**src/rtl/pfifo_writer.sv**
```systemverilog
// pfifo_writer: packet ingress stage in front of the packet FIFO.
// Accepts a byte stream with end-of-packet marking and drives the FIFO's
// put / commit / drop strobes. Only complete, in-length, non-overflowed
// packets are committed; everything else is rolled back with drop.
// Optional feature macro: PFIFO_WRITER_CHECKSUM_EN (last word is a checksum;
// the W-bit sum of all packet words must be zero for the packet to commit).
module pfifo_writer #(
   parameter int W       = 8,
   parameter int MAX_LEN = 16
) (
   input  logic         clock,
   input  logic         reset,
   input  logic [W-1:0] in,
   input  logic         valid,
   input  logic         last,
   input  logic         abort,
   output logic         ready,
   output logic [W-1:0] out,
   output logic         put,
   input  logic         full,
   output logic         commit,
   output logic         drop,
   output logic [15:0]  ok_count,
   output logic [15:0]  drop_count
);

   typedef enum logic [2:0] {IDLE, BODY, PUT, SKIP, COMMIT, DROP} state_t;

   localparam logic [15:0] MAX_LEN_C = 16'(MAX_LEN);

   state_t      state;
   state_t      state_nx;
   logic [15:0] len;      // words written for the current packet
   logic        last_q;   // last flag of the word being put
   logic        sum_ok;   // packet checksum verdict, valid in PUT

`ifdef PFIFO_WRITER_CHECKSUM_EN
   logic [W-1:0] sum;

   assign sum_ok = (sum == '0);

   // Running W-bit sum of written words, cleared when the packet resolves.
   always_ff @(posedge clock) begin
      if (reset) begin
         sum <= '0;
      end else if (state_nx == PUT) begin
         sum <= sum + in;
      end else if (state == COMMIT || state == DROP) begin
         sum <= '0;
      end
   end
`else
   assign sum_ok = 1'b1;
`endif

   // Words are taken only in the states that can consume them.
   assign ready = (state == IDLE) || (state == BODY) || (state == SKIP);

   // Next-state decision; every accepted word is resolved here.
   always_comb begin
      // NOTE: default assigned first so no path leaves state_nx unassigned,
      // which would otherwise infer a latch.
      state_nx = state;
      case (state)
         IDLE, BODY: begin
            if (valid) begin
               if (abort) begin
                  state_nx = DROP;
               end else if (full || len == MAX_LEN_C) begin
                  // Overflowed word that also ends the packet has nothing
                  // left to skip, so it resolves straight to DROP.
                  state_nx = last ? DROP : SKIP;
               end else begin
                  state_nx = PUT;
               end
            end
         end
         PUT: begin
            if (!last_q)     state_nx = BODY;
            else if (sum_ok) state_nx = COMMIT;
            else             state_nx = DROP;
         end
         SKIP: begin
            if (valid && (last || abort)) state_nx = DROP;
         end
         COMMIT, DROP: state_nx = IDLE;
         default:      state_nx = IDLE;
      endcase
   end

   // State register, registered strobes, data path and counters.
   always_ff @(posedge clock) begin
      // NOTE: non-blocking assignments in clocked logic so every register
      // samples the pre-edge values regardless of statement order.
      if (reset) begin
         state      <= IDLE;
         out        <= '0;
         put        <= 1'b0;
         commit     <= 1'b0;
         drop       <= 1'b0;
         ok_count   <= '0;
         drop_count <= '0;
         len        <= '0;
         last_q     <= 1'b0;
      end else begin
         state  <= state_nx;
         put    <= (state_nx == PUT);
         commit <= (state_nx == COMMIT);
         drop   <= (state_nx == DROP);
         // Entering PUT only happens on a written word.
         if (state_nx == PUT) begin
            out    <= in;
            len    <= len + 16'd1;
            last_q <= last;
         end
         if (state == COMMIT) begin
            ok_count <= ok_count + 16'd1;
            len      <= '0;
         end
         if (state == DROP) begin
            drop_count <= drop_count + 16'd1;
            len        <= '0;
         end
      end
   end

endmodule

```
**config.mk**
```make
export PLATFORM = asap7
export DESIGN_NAME = pfifo_writer
export DESIGN_NICKNAME = d
export VERILOG_FILES = /design/src/rtl/pfifo_writer.sv
export SDC_FILE = /design/constraint.sdc
export NUM_CORES = 1
export LEC_CHECK = 0
export BUFFER_PORTS_ARGS = -buffer_cell BUFx2_ASAP7_75t_R
export CORE_MARGIN = 0.75
export CORE_UTILIZATION = 55
export CORNER = TC
export CTS_CLUSTER_SIZE = 25
export DETAILED_ROUTE_END_ITERATION = 7
export GPL_TIMING_DRIVEN = 0
export PLACE_DENSITY = 0.79
export REMOVE_ABC_BUFFERS = 1
export SLEW_MARGIN = 20
export SYNTH_ARGS = -nofsm -noshare
export SYNTH_HDL_FRONTEND = slang
export SYNTH_SLANG_ARGS = --single-unit
export TNS_END_PERCENT = 1
```
**constraint.sdc**
```tcl
# times in ps, capacitances in fF
create_clock -name clock -period 880 [get_ports clock]
set_input_delay 44 -clock clock [delete_from_list [all_inputs] [get_ports clock]]
set_output_delay 44 -clock clock [all_outputs]
set_load 10 [all_outputs]
```
; Word-level counts from Yosys, hierarchy flattened
; Index checks and enable logic that the tools add are counted.
[classes]
add_sub_neg = 3
mux = 7
reduce_logical = 8
eq_ne = 9
[ops]
columns = operator, n
row1 = 16-bit by 1-bit adder with 16-bit output (second input constant), 3
row2 = 3-bit two-way mux, 6
row3 = 16-bit by 5-bit == test with 1-bit output (second input constant), 1
row4 = 3-bit == test (second input constant), 4
row5 = 3-bit by 2-bit == test with 1-bit output (second input constant), 3
row6 = 3-bit one-hot mux with 3 select lines, 1
row7 = 1-bit logical OR, 4
row8 = 3-bit by 1-bit == test with 1-bit output (second input constant), 1
row9 = 3-bit zero test, 1
row10 = 3-bit OR reduction, 1
row11 = 2-bit OR reduction, 1
row12 = 1-bit logical AND, 1
[word_totals]
elab_cells = 36
regBits = 63
in_bits = 14
out_inout_bits = 44

; Longest topological paths before layout
; Gate-level depths: netlist of run 1.
[logic_depth]
ltp_word = 7
depth_mapped = 8
ltp_nobuf = 5

; Worst setup path before layout of run 1
; OpenSTA, ideal clock, no wires.
[synth_path]
path_kind = flip-flop to flip-flop
start = register state[0]
end = register drop_count[9]
required_ps = 859.8
stages_incl_launch_ff = 7
n_path_buf = 1
slack_ps = 587.6
arrival_ps = 272.2
setup_ps = 20.2
period_less_slack_ps = 292.4
cell_sequence = DFFHQNx1 OR2x2 OR5x1 BUFx3 OR5x1 OAI21x1 AND3x2
[synth_via]
elab_chain_len = 1
[synth_rtl]
columns = element, line_no
row1 = "start, declared", 31  ; state_t state;
row2 = "start signal, assigned", 106  ; state <= state_nx;
row3 = 3-bit == test, 120  ; if (state == DROP) begin
row4 = "end signal, assigned", 121  ; drop_count <= drop_count + 16'd1;
row5 = "end, declared", 24  ; output logic [15:0] drop_count
; Every way passes these cells.
; A chain may end at the register's enable or synchronous reset.

; Worst setup path after layout of run 1
[layout_path]
start = register state[1]
end = register drop_count[14]
; The elaborated chain is that of the path after synthesis.

==> results.toml, run 1 <==
[outcome]
status = "finished clean"

[clock_tree]
worstSkewPairLatency_ps = 62
cts_tree = "done"
path_clk_slew_ps = 31
cts_setup_buffers = 0
numCtsBuffers = 9
htreeDepth = 3
cts_sinks = 63
cts-root-buf = "BUFx2"
cts-resized-gates = 0
hold_buffers = 1
clock_path_buffers = 2

[placement]
place.gp.congestion = 0.541
place_inst = 447
dp_hpwl_um = 520
dp_slack_ps = 560
port_buffers = 57

[setup_path]
critPathLaunchType = "flip-flop"
crit_family = "simple AND/OR/NAND/NOR gates"
worstPathRequired_ps = 930
worstPathCellList = "INVx2 -> OR5x1 -> OR3x1 -> OAI21x1 -> OA211x2"
crit_path_top_delay_cell = "DFFHQNx1"
max_stage_delay_ps = 89
crit_buf_inv = 1
crit_type = "reg -> reg"
crit_fanout = 9
cp-end-kind = "flip-flop"
crit_arrival_ps = 373

[sta]
setup_viol = 0
timing.hold.ws_ps = 12.7
drv_slew = 0
slew_headroom = 0.547
fin_tns_setup_ps = 0
grt_setup_unrepaired = "no"
fin_ws_ps = 557
finalCriticalPeriod_ps = 323
max_freq_mhz = 3090
finClkSkew_ps = 5.70
hold_violations = 0
tightest_slew_ps = 145
fin_crit_sh = 0.367

[detailed_routing]
drc = 0
postRouteAntennaNets = 0
drt_iter0_markers = 89
viasPerCell = 6.52
firstDrtPassIters = 2
post_drt_wl_per_cell_um = 1.54
via_count = 3019
drt_wl_total_um = 711

[grt]
first_global_vias = 2966
grt_max_degree = 45
overflow = 0
grt_pass1_wl_um = 1190
grt_usage = 0.0814

[yosys]
ys.flop_type = "DFFHQNx1"
synthCells = 343
synthArstFlopShare = 0
ys_ff_latch = 63
syn_area_um2 = 44.0
netlist_top_cells_area = "DFFHQNx1 (42%), OAI21x1 (5.8%), INVx1 (5.6%)"
synth_top_area_frac = 0.417
synth_area_per_cell_um2 = 0.128
yosysTopAreaCell = "DFFHQNx1"
synth_seq_area_share = 0.417
ys_warn_count = 1
ys_types = 31

[finish]
final_util = 0.658
final_common_cell = "BUFx2"
fill_cells = 434
finalNetCount = 409
drive_gt1_frac = 0.363
area_growth_pct = 15.0
antennaDiodeCount = 0
most-common-layout-cells = "BUFx2 (68), DFFHQNx1 (63), INVx1 (55), AND3x1 (26), OR2x2 (23)"
final_cells = 463

[floorplan]
die_width_um = 10.4
dieArea_um2 = 109
rows = 32
start_util = 0.572
io_pins = 58
chipHeight_um = 10.4
core_area_um2 = 77.0

[power]
p_leak_nw = 48.3
power.density_nw_per_um2 = 3440
ir_drop_uv = 1060

[job]
cap_violations = 0

[hold_path]
hold_path.class = "in -> reg"
[state kept, by name, indices dropped and copies added, names as in the netlist]
name / cells
drop_count: 16
len: 16
ok_count: 16
out: 8
state: 3
commit: 1
drop: 1
last_q: 1
put: 1
[worst reg2reg max path, stage delays in order (launching register included)]
cell,delay [ps]
DFFHQNx1,89
INVx2,30
OR5x1,71
OR3x1,70
OAI21x1,23
OA211x2,29
[per-stage QoR]
stage	power (W)	area (µm²)
finish	0.000174	50.6
global placement	0.000109	48.6
detailed placement	0.000109	48.7
floorplan	0.000106	42.6
global route	0.000178	50.6
CTS	0.000175	50.6
[cell usage after synthesis, types with 7 or more instances]
cell and instances:
AND3x1 26, OAI21x1 22, INVx1 56, XNOR2x2 7
OA211x2 16, NAND2x1 18, OR2x2 23, DFFHQNx1 63
OR5x1 10, AND2x2 14, OR3x1 19, OR4x1 10
BUFx2 11
[power by group]
group	switching [W]	internal (W)	leakage (nW)
Clock	0.0000298	0.0000388	2.46
Sequential	0.00000191	0.0000865	13.8
Combinational	0.0000112	0.00000600	32.0
Total	0.0000430	0.000131	48.3
[final cells by class]
cell class / instances / area (µm²) / area share
well taps: 64 / 1.87 / 0.0369
clock buffers: 15 / 1.90 / 0.0374
multi-input cells: 206 / 21.7 / 0.429
flip-flops and latches: 63 / 18.4 / 0.363
inverters: 57 / 2.52 / 0.0498
repair buffers: 58 / 4.23 / 0.0835
[layer usage]
metal | vias up | GRT usage | wire length (µm)
M6 | 0 | 0 | 0
M7 | - | 0 | 0
M2 | 1580 | 0.174 | 284
M4 | 38 | 0.0265 | 56
M3 | 145 | 0.167 | 348
M5 | 0 | 0.0283 | 21
M1 | 1256 | - | -
[final timing paths]
check,from,end,slack [ps],cells past startpoint
worst max-delay path,state[1],drop_count[14],557,5
worst min-delay path,last,last_q,13,2
worst max register to register,state[1],drop_count[14],557,5
worst min register to register,len[14],len[14],66,1
[cell families after synthesis]
logic type      share of synthesized area
xor+xnor                           0.0374
compound gates                      0.157
simple gates                        0.300
flops                               0.417
buf+inv                            0.0885
Note: power is estimated with default switching activity, not from simulation.
==> inputs of run 2 (changes only) <==
==> constraint.sdc (replaced) <==
# times in ps, capacitances in fF
create_clock -name clock -period 300 [get_ports clock]
set_input_delay 15 -clock clock [delete_from_list [all_inputs] [get_ports clock]]
set_output_delay 15 -clock clock [all_outputs]
set_load 10 [all_outputs]
==> results.toml, run 2 (synthesized netlist as in run 1, its figures left out) <==
[grt]
first_global_vias = 3002
grt_max_degree = 45
grt_pass1_wl_um = 1210
overflow = 0
grt_usage = 0.0823

[floorplan]
core_area_um2 = 77.0
start_util = 0.572
die_width_um = 10.4
io_pins = 58
rows = 32
chipHeight_um = 10.4
dieArea_um2 = 109

[detailed_routing]
routed.top_layer = "M5"
via_count = 3175
drt_iter0_markers = 99
post_drt_wl_per_cell_um = 1.54
m2_length_um = 290
drt_wl_total_um = 746
wl_m3_um = 374
drc = 0
postRouteAntennaNets = 0
viasPerCell = 6.56
m4_wirelength_um = 58
firstDrtPassIters = 4

[power]
p_leak_nw = 50.9
total_power_w = 0.000519
power.density_nw_per_um2 = 9910
ir_drop_uv = 3150

[sta]
max_freq_mhz = 3350
setup_viol = 0
grt_setup_unrepaired = "yes"
tightest_slew_ps = 145
timing.hold.ws_ps = 4.42
slew_headroom = 0.546
fin_crit_sh = 0.994
drv_slew = 0
finalCriticalPeriod_ps = 298
hold_violations = 0
finClkSkew_ps = 5.07
fin_ws_ps = 1.84

[finish]
drive_gt1_frac = 0.412
fill_cells = 417
final_area_um2 = 52.4
reg_top3 = "drop_count (16), len (16), ok_count (16)"
multi_input_area_um2 = 21.8
most-common-layout-cells = "BUFx2 (81), DFFHQNx1 (59), INVx1 (55), AND3x1 (26), OR2x2 (23)"
final_common_cell = "BUFx2"
final_util = 0.680
antennaDiodeCount = 0
seqCellArea_um2 = 18.4
area_growth_pct = 19.0
finalNetCount = 430

[clock_tree]
cts_sinks = 63
cts-root-buf = "BUFx2"
htreeDepth = 3
clock_path_buffers = 2
cts_tree = "done"
path_clk_slew_ps = 31
worstSkewPairLatency_ps = 62
numCtsBuffers = 9

[placement]
dp_slack_ps = -19.8
place.gp.congestion = 0.541
port_buffers = 57
dpl_cell_area_um2 = 48.7
dp_hpwl_um = 520

[setup_path]
cp-end-kind = "flip-flop"
worstPathCellList = "NAND2x2 -> OR5x2 -> OR4x1 -> OR4x1 -> NAND2x1"
crit_buf_inv = 0
worstPathRequired_ps = 349
critPathLaunchType = "flip-flop"
crit_path_top_delay_cell = "DFFHQNx2"
crit_top_cell = "OR4x1"
crit_arrival_ps = 347
crit_family = "simple AND/OR/NAND/NOR gates"
max_stage_delay_ps = 79
crit_type = "reg -> reg"
crit_fanout = 8

[hold_path]
hold_path.class = "in -> reg"

[job]
cap_violations = 0

[outcome]
status = "finished clean"
==> run 2: cell types whose count changed in the layout (fill, tap and decap cells not counted), moves of 2 or more <==
cell | previous run | this run
BUFx2 | 68 | 81
BUFx3 | 0 | 8
DFFHQNx1 | 63 | 59
DFFHQNx2 | 0 | 4
OR5x1 | 10 | 8
OR5x2 | 0 | 2
==> run 2: worst min-delay path, delay by kind of cell <==
| family | cells | cell delay, ps |
|---|---|---|
| buffers and inverters | 1 | 15 |
| AOI/OAI and AO/OA | 1 | 32 |
| and+or+nand+nor | 1 | 21 |
==> run 2: worst paths after layout <==
path	start	end	slack [ps]	cells past startpoint
max	state[1]	ok_count[15]	2	5
min	in[6]	out[6]	4	3
max reg2reg	state[1]	ok_count[15]	2	5
min reg2reg	len[14]	len[14]	66	1
==> run 2: cell type report <==
type | count | area share
clock buffer | 15 | 0.0362
inverter | 57 | 0.0482
multi-input combinational | 206 | 0.416
sequential | 63 | 0.352
tap | 64 | 0.0356
timing repair buffer | 79 | 0.112
==> run 2: metal layers <==
layer / vias up / track usage
M5: 0 / 0.0283
M7: - / 0
M2: 1684 / 0.174
M3: 156 / 0.171
M6: 0 / 0
M4: 37 / 0.0261
M1: 1298 / -
==> run 2: what timing repair did <==
item,in CTS,in global routing
hold buffers,6,7
gates resized for setup,5,2
setup buffers,1,8
endpoints found under the hold margin,4,7
endpoints found under the setup margin,15,17
pin swaps,0,5
==> run 2: per-stage QoR <==
| step | instances | TNS [ps] |
|---|---|---|
| after floorplan | 326 | 0 |
| after global placement | 447 | -192 |
| after detailed placement | 447 | -149 |
| after CTS | 469 | -7.76 |
| after global routing | 484 | -4.35 |
| final | 484 | 0 |
==> run 2: where the power goes <==
part,switching [W],total (W),internal (W)
clock network,0.0000880,0.000202,0.000114
logic,0.0000359,0.0000586,0.0000227
registers,0.00000446,0.000259,0.000254
==> inputs of run 3 (changes only) <==
--- a/config.mk
+++ b/config.mk
@@ -6,6 +6,7 @@
 export NUM_CORES = 1
 export LEC_CHECK = 0
 export BUFFER_PORTS_ARGS = -buffer_cell BUFx2_ASAP7_75t_R
+export CORE_ASPECT_RATIO = 1.25
 export CORE_MARGIN = 0.75
 export CORE_UTILIZATION = 55
 export CORNER = TC
==> results.toml, run 3 (synthesized netlist as in run 1, its figures left out) <==
[outcome]
status = "finished clean"

[placement]
dpl_cell_area_um2 = 48.9
place.gp.congestion = 0.528
dp_slack_ps = -22.0
port_buffers = 57
dp_hpwl_um = 520

[grt]
overflow = 0
grt_max_degree = 45
grt_usage = 0.0827
grt_pass1_wl_um = 1190
first_global_vias = 2908

[setup_path]
critPathLaunchType = "flip-flop"
cp-end-kind = "flip-flop"
worstPathRequired_ps = 349
crit_arrival_ps = 343
crit_type = "reg -> reg"
crit_fanout = 17

[clock_tree]
htreeDepth = 3
path_clk_slew_ps = 33
cts-root-buf = "BUFx2"
clock_path_buffers = 2
worstSkewPairLatency_ps = 62
cts_sinks = 63
cts_tree = "done"
numCtsBuffers = 9

[sta]
grt_setup_unrepaired = "yes"
setup_viol = 0
fin_tns_setup_ps = 0
finClkSkew_ps = 5.91
slew_headroom = 0.548
fin_ws_ps = 5.70
hold_violations = 0
tightest_slew_ps = 145
finalCriticalPeriod_ps = 294
max_freq_mhz = 3400
fin_crit_sh = 0.981
drv_slew = 0

[power]
p_leak_nw = 50.2
power.density_nw_per_um2 = 8990
ir_drop_uv = 2860

[finish]
finalNetCount = 433
area_growth_pct = 19.0
final_common_cell = "BUFx2"
most-common-layout-cells = "BUFx2 (83), DFFHQNx1 (59), INVx1 (55), AND3x1 (26), OR2x2 (23)"
antennaDiodeCount = 0
reg_top3 = "drop_count (16), len (16), ok_count (16)"
drive_gt1_frac = 0.415
final_area_um2 = 52.4

[detailed_routing]
drc = 0
firstDrtPassIters = 4
drt_iter0_markers = 68
via_count = 3139
postRouteAntennaNets = 0
drt_wl_total_um = 751
post_drt_wl_per_cell_um = 1.51
viasPerCell = 6.33

[floorplan]
rows = 36
start_util = 0.566
die_width_um = 9.50
chipHeight_um = 11.5
dieArea_um2 = 109
io_pins = 58
core_area_um2 = 77.7

[job]
cap_violations = 0

[hold_path]
hold_path.class = "in -> reg"
-- run 3: worst paths after layout --
check	start	endpoint	slack (ps)	cells past startpoint
worst max-delay path	len[9]	len[13]	6	5
worst min-delay path	abort	put	10	4
worst max register to register	len[9]	len[13]	6	5
worst min register to register	ok_count[2]	ok_count[3]	65	2
-- run 3: power breakdown --
group	internal [W]	switching, W	leakage [nW]
Sequential	0.000254	0.00000486	14.0
Clock	0.0000649	0.0000870	1.48
Combinational	0.0000236	0.0000363	34.7
-- run 3: final cells by class --
cell class	instances	area, µm²
Clock buffer	14	1.24
Tap cell	72	2.10
Timing Repair Buffer	81	6.04
Inverter	57	2.52
Multi-Input combinational cell	207	21.9
Sequential cell	63	18.4
Fill cell	417	25.3
Clock inverter	2	0.146
-- run 3: timing repair --
| action | CTS | global route |
|---|---|---|
| setup buffers | 2 | 7 |
| pin swaps | 1 | 5 |
| cloned | 0 | 1 |
| gates resized for setup | 5 | 2 |
| hold buffers | 5 | 10 |
| hold endpoints to repair | 4 | 10 |
| setup endpoints to repair | 14 | 19 |
-- run 3: per-stage QoR --
stage | power (W) | util | instances | hold slack [ps]
final | 0.000471 | 0.674 | 496 | 10.1
after global routing | 0.000485 | 0.674 | 496 | 4.80
after CTS | 0.000467 | 0.655 | 478 | 1.40
after detailed placement | 0.000321 | 0.629 | 455 | 39.8
after global placement | 0.000321 | 0.629 | 455 | 38.1
after floorplan | 0.000310 | - | 326 | 9.71
-- run 3: routing by layer --
layer / GRT usage / share of wire / vias up / wire [µm]
M4: 0.0369 / 0.075 / 44 / 56
M3: 0.168 / 0.53 / 148 / 395
M1: - / - / 1309 / -
M5: 0.0292 / 0.040 / 0 / 30
M2: 0.170 / 0.36 / 1638 / 268
M7: 0 / 0 / - / 0
M6: 0 / 0 / 0 / 0
-- run 3: worst max-delay path, cell delays in order (launching register included) --
cell and delay (ps):
DFFHQNx1 74, AND4x1 39, AND5x2 51, AO21x2 53
OR5x1 34, OA211x2 28
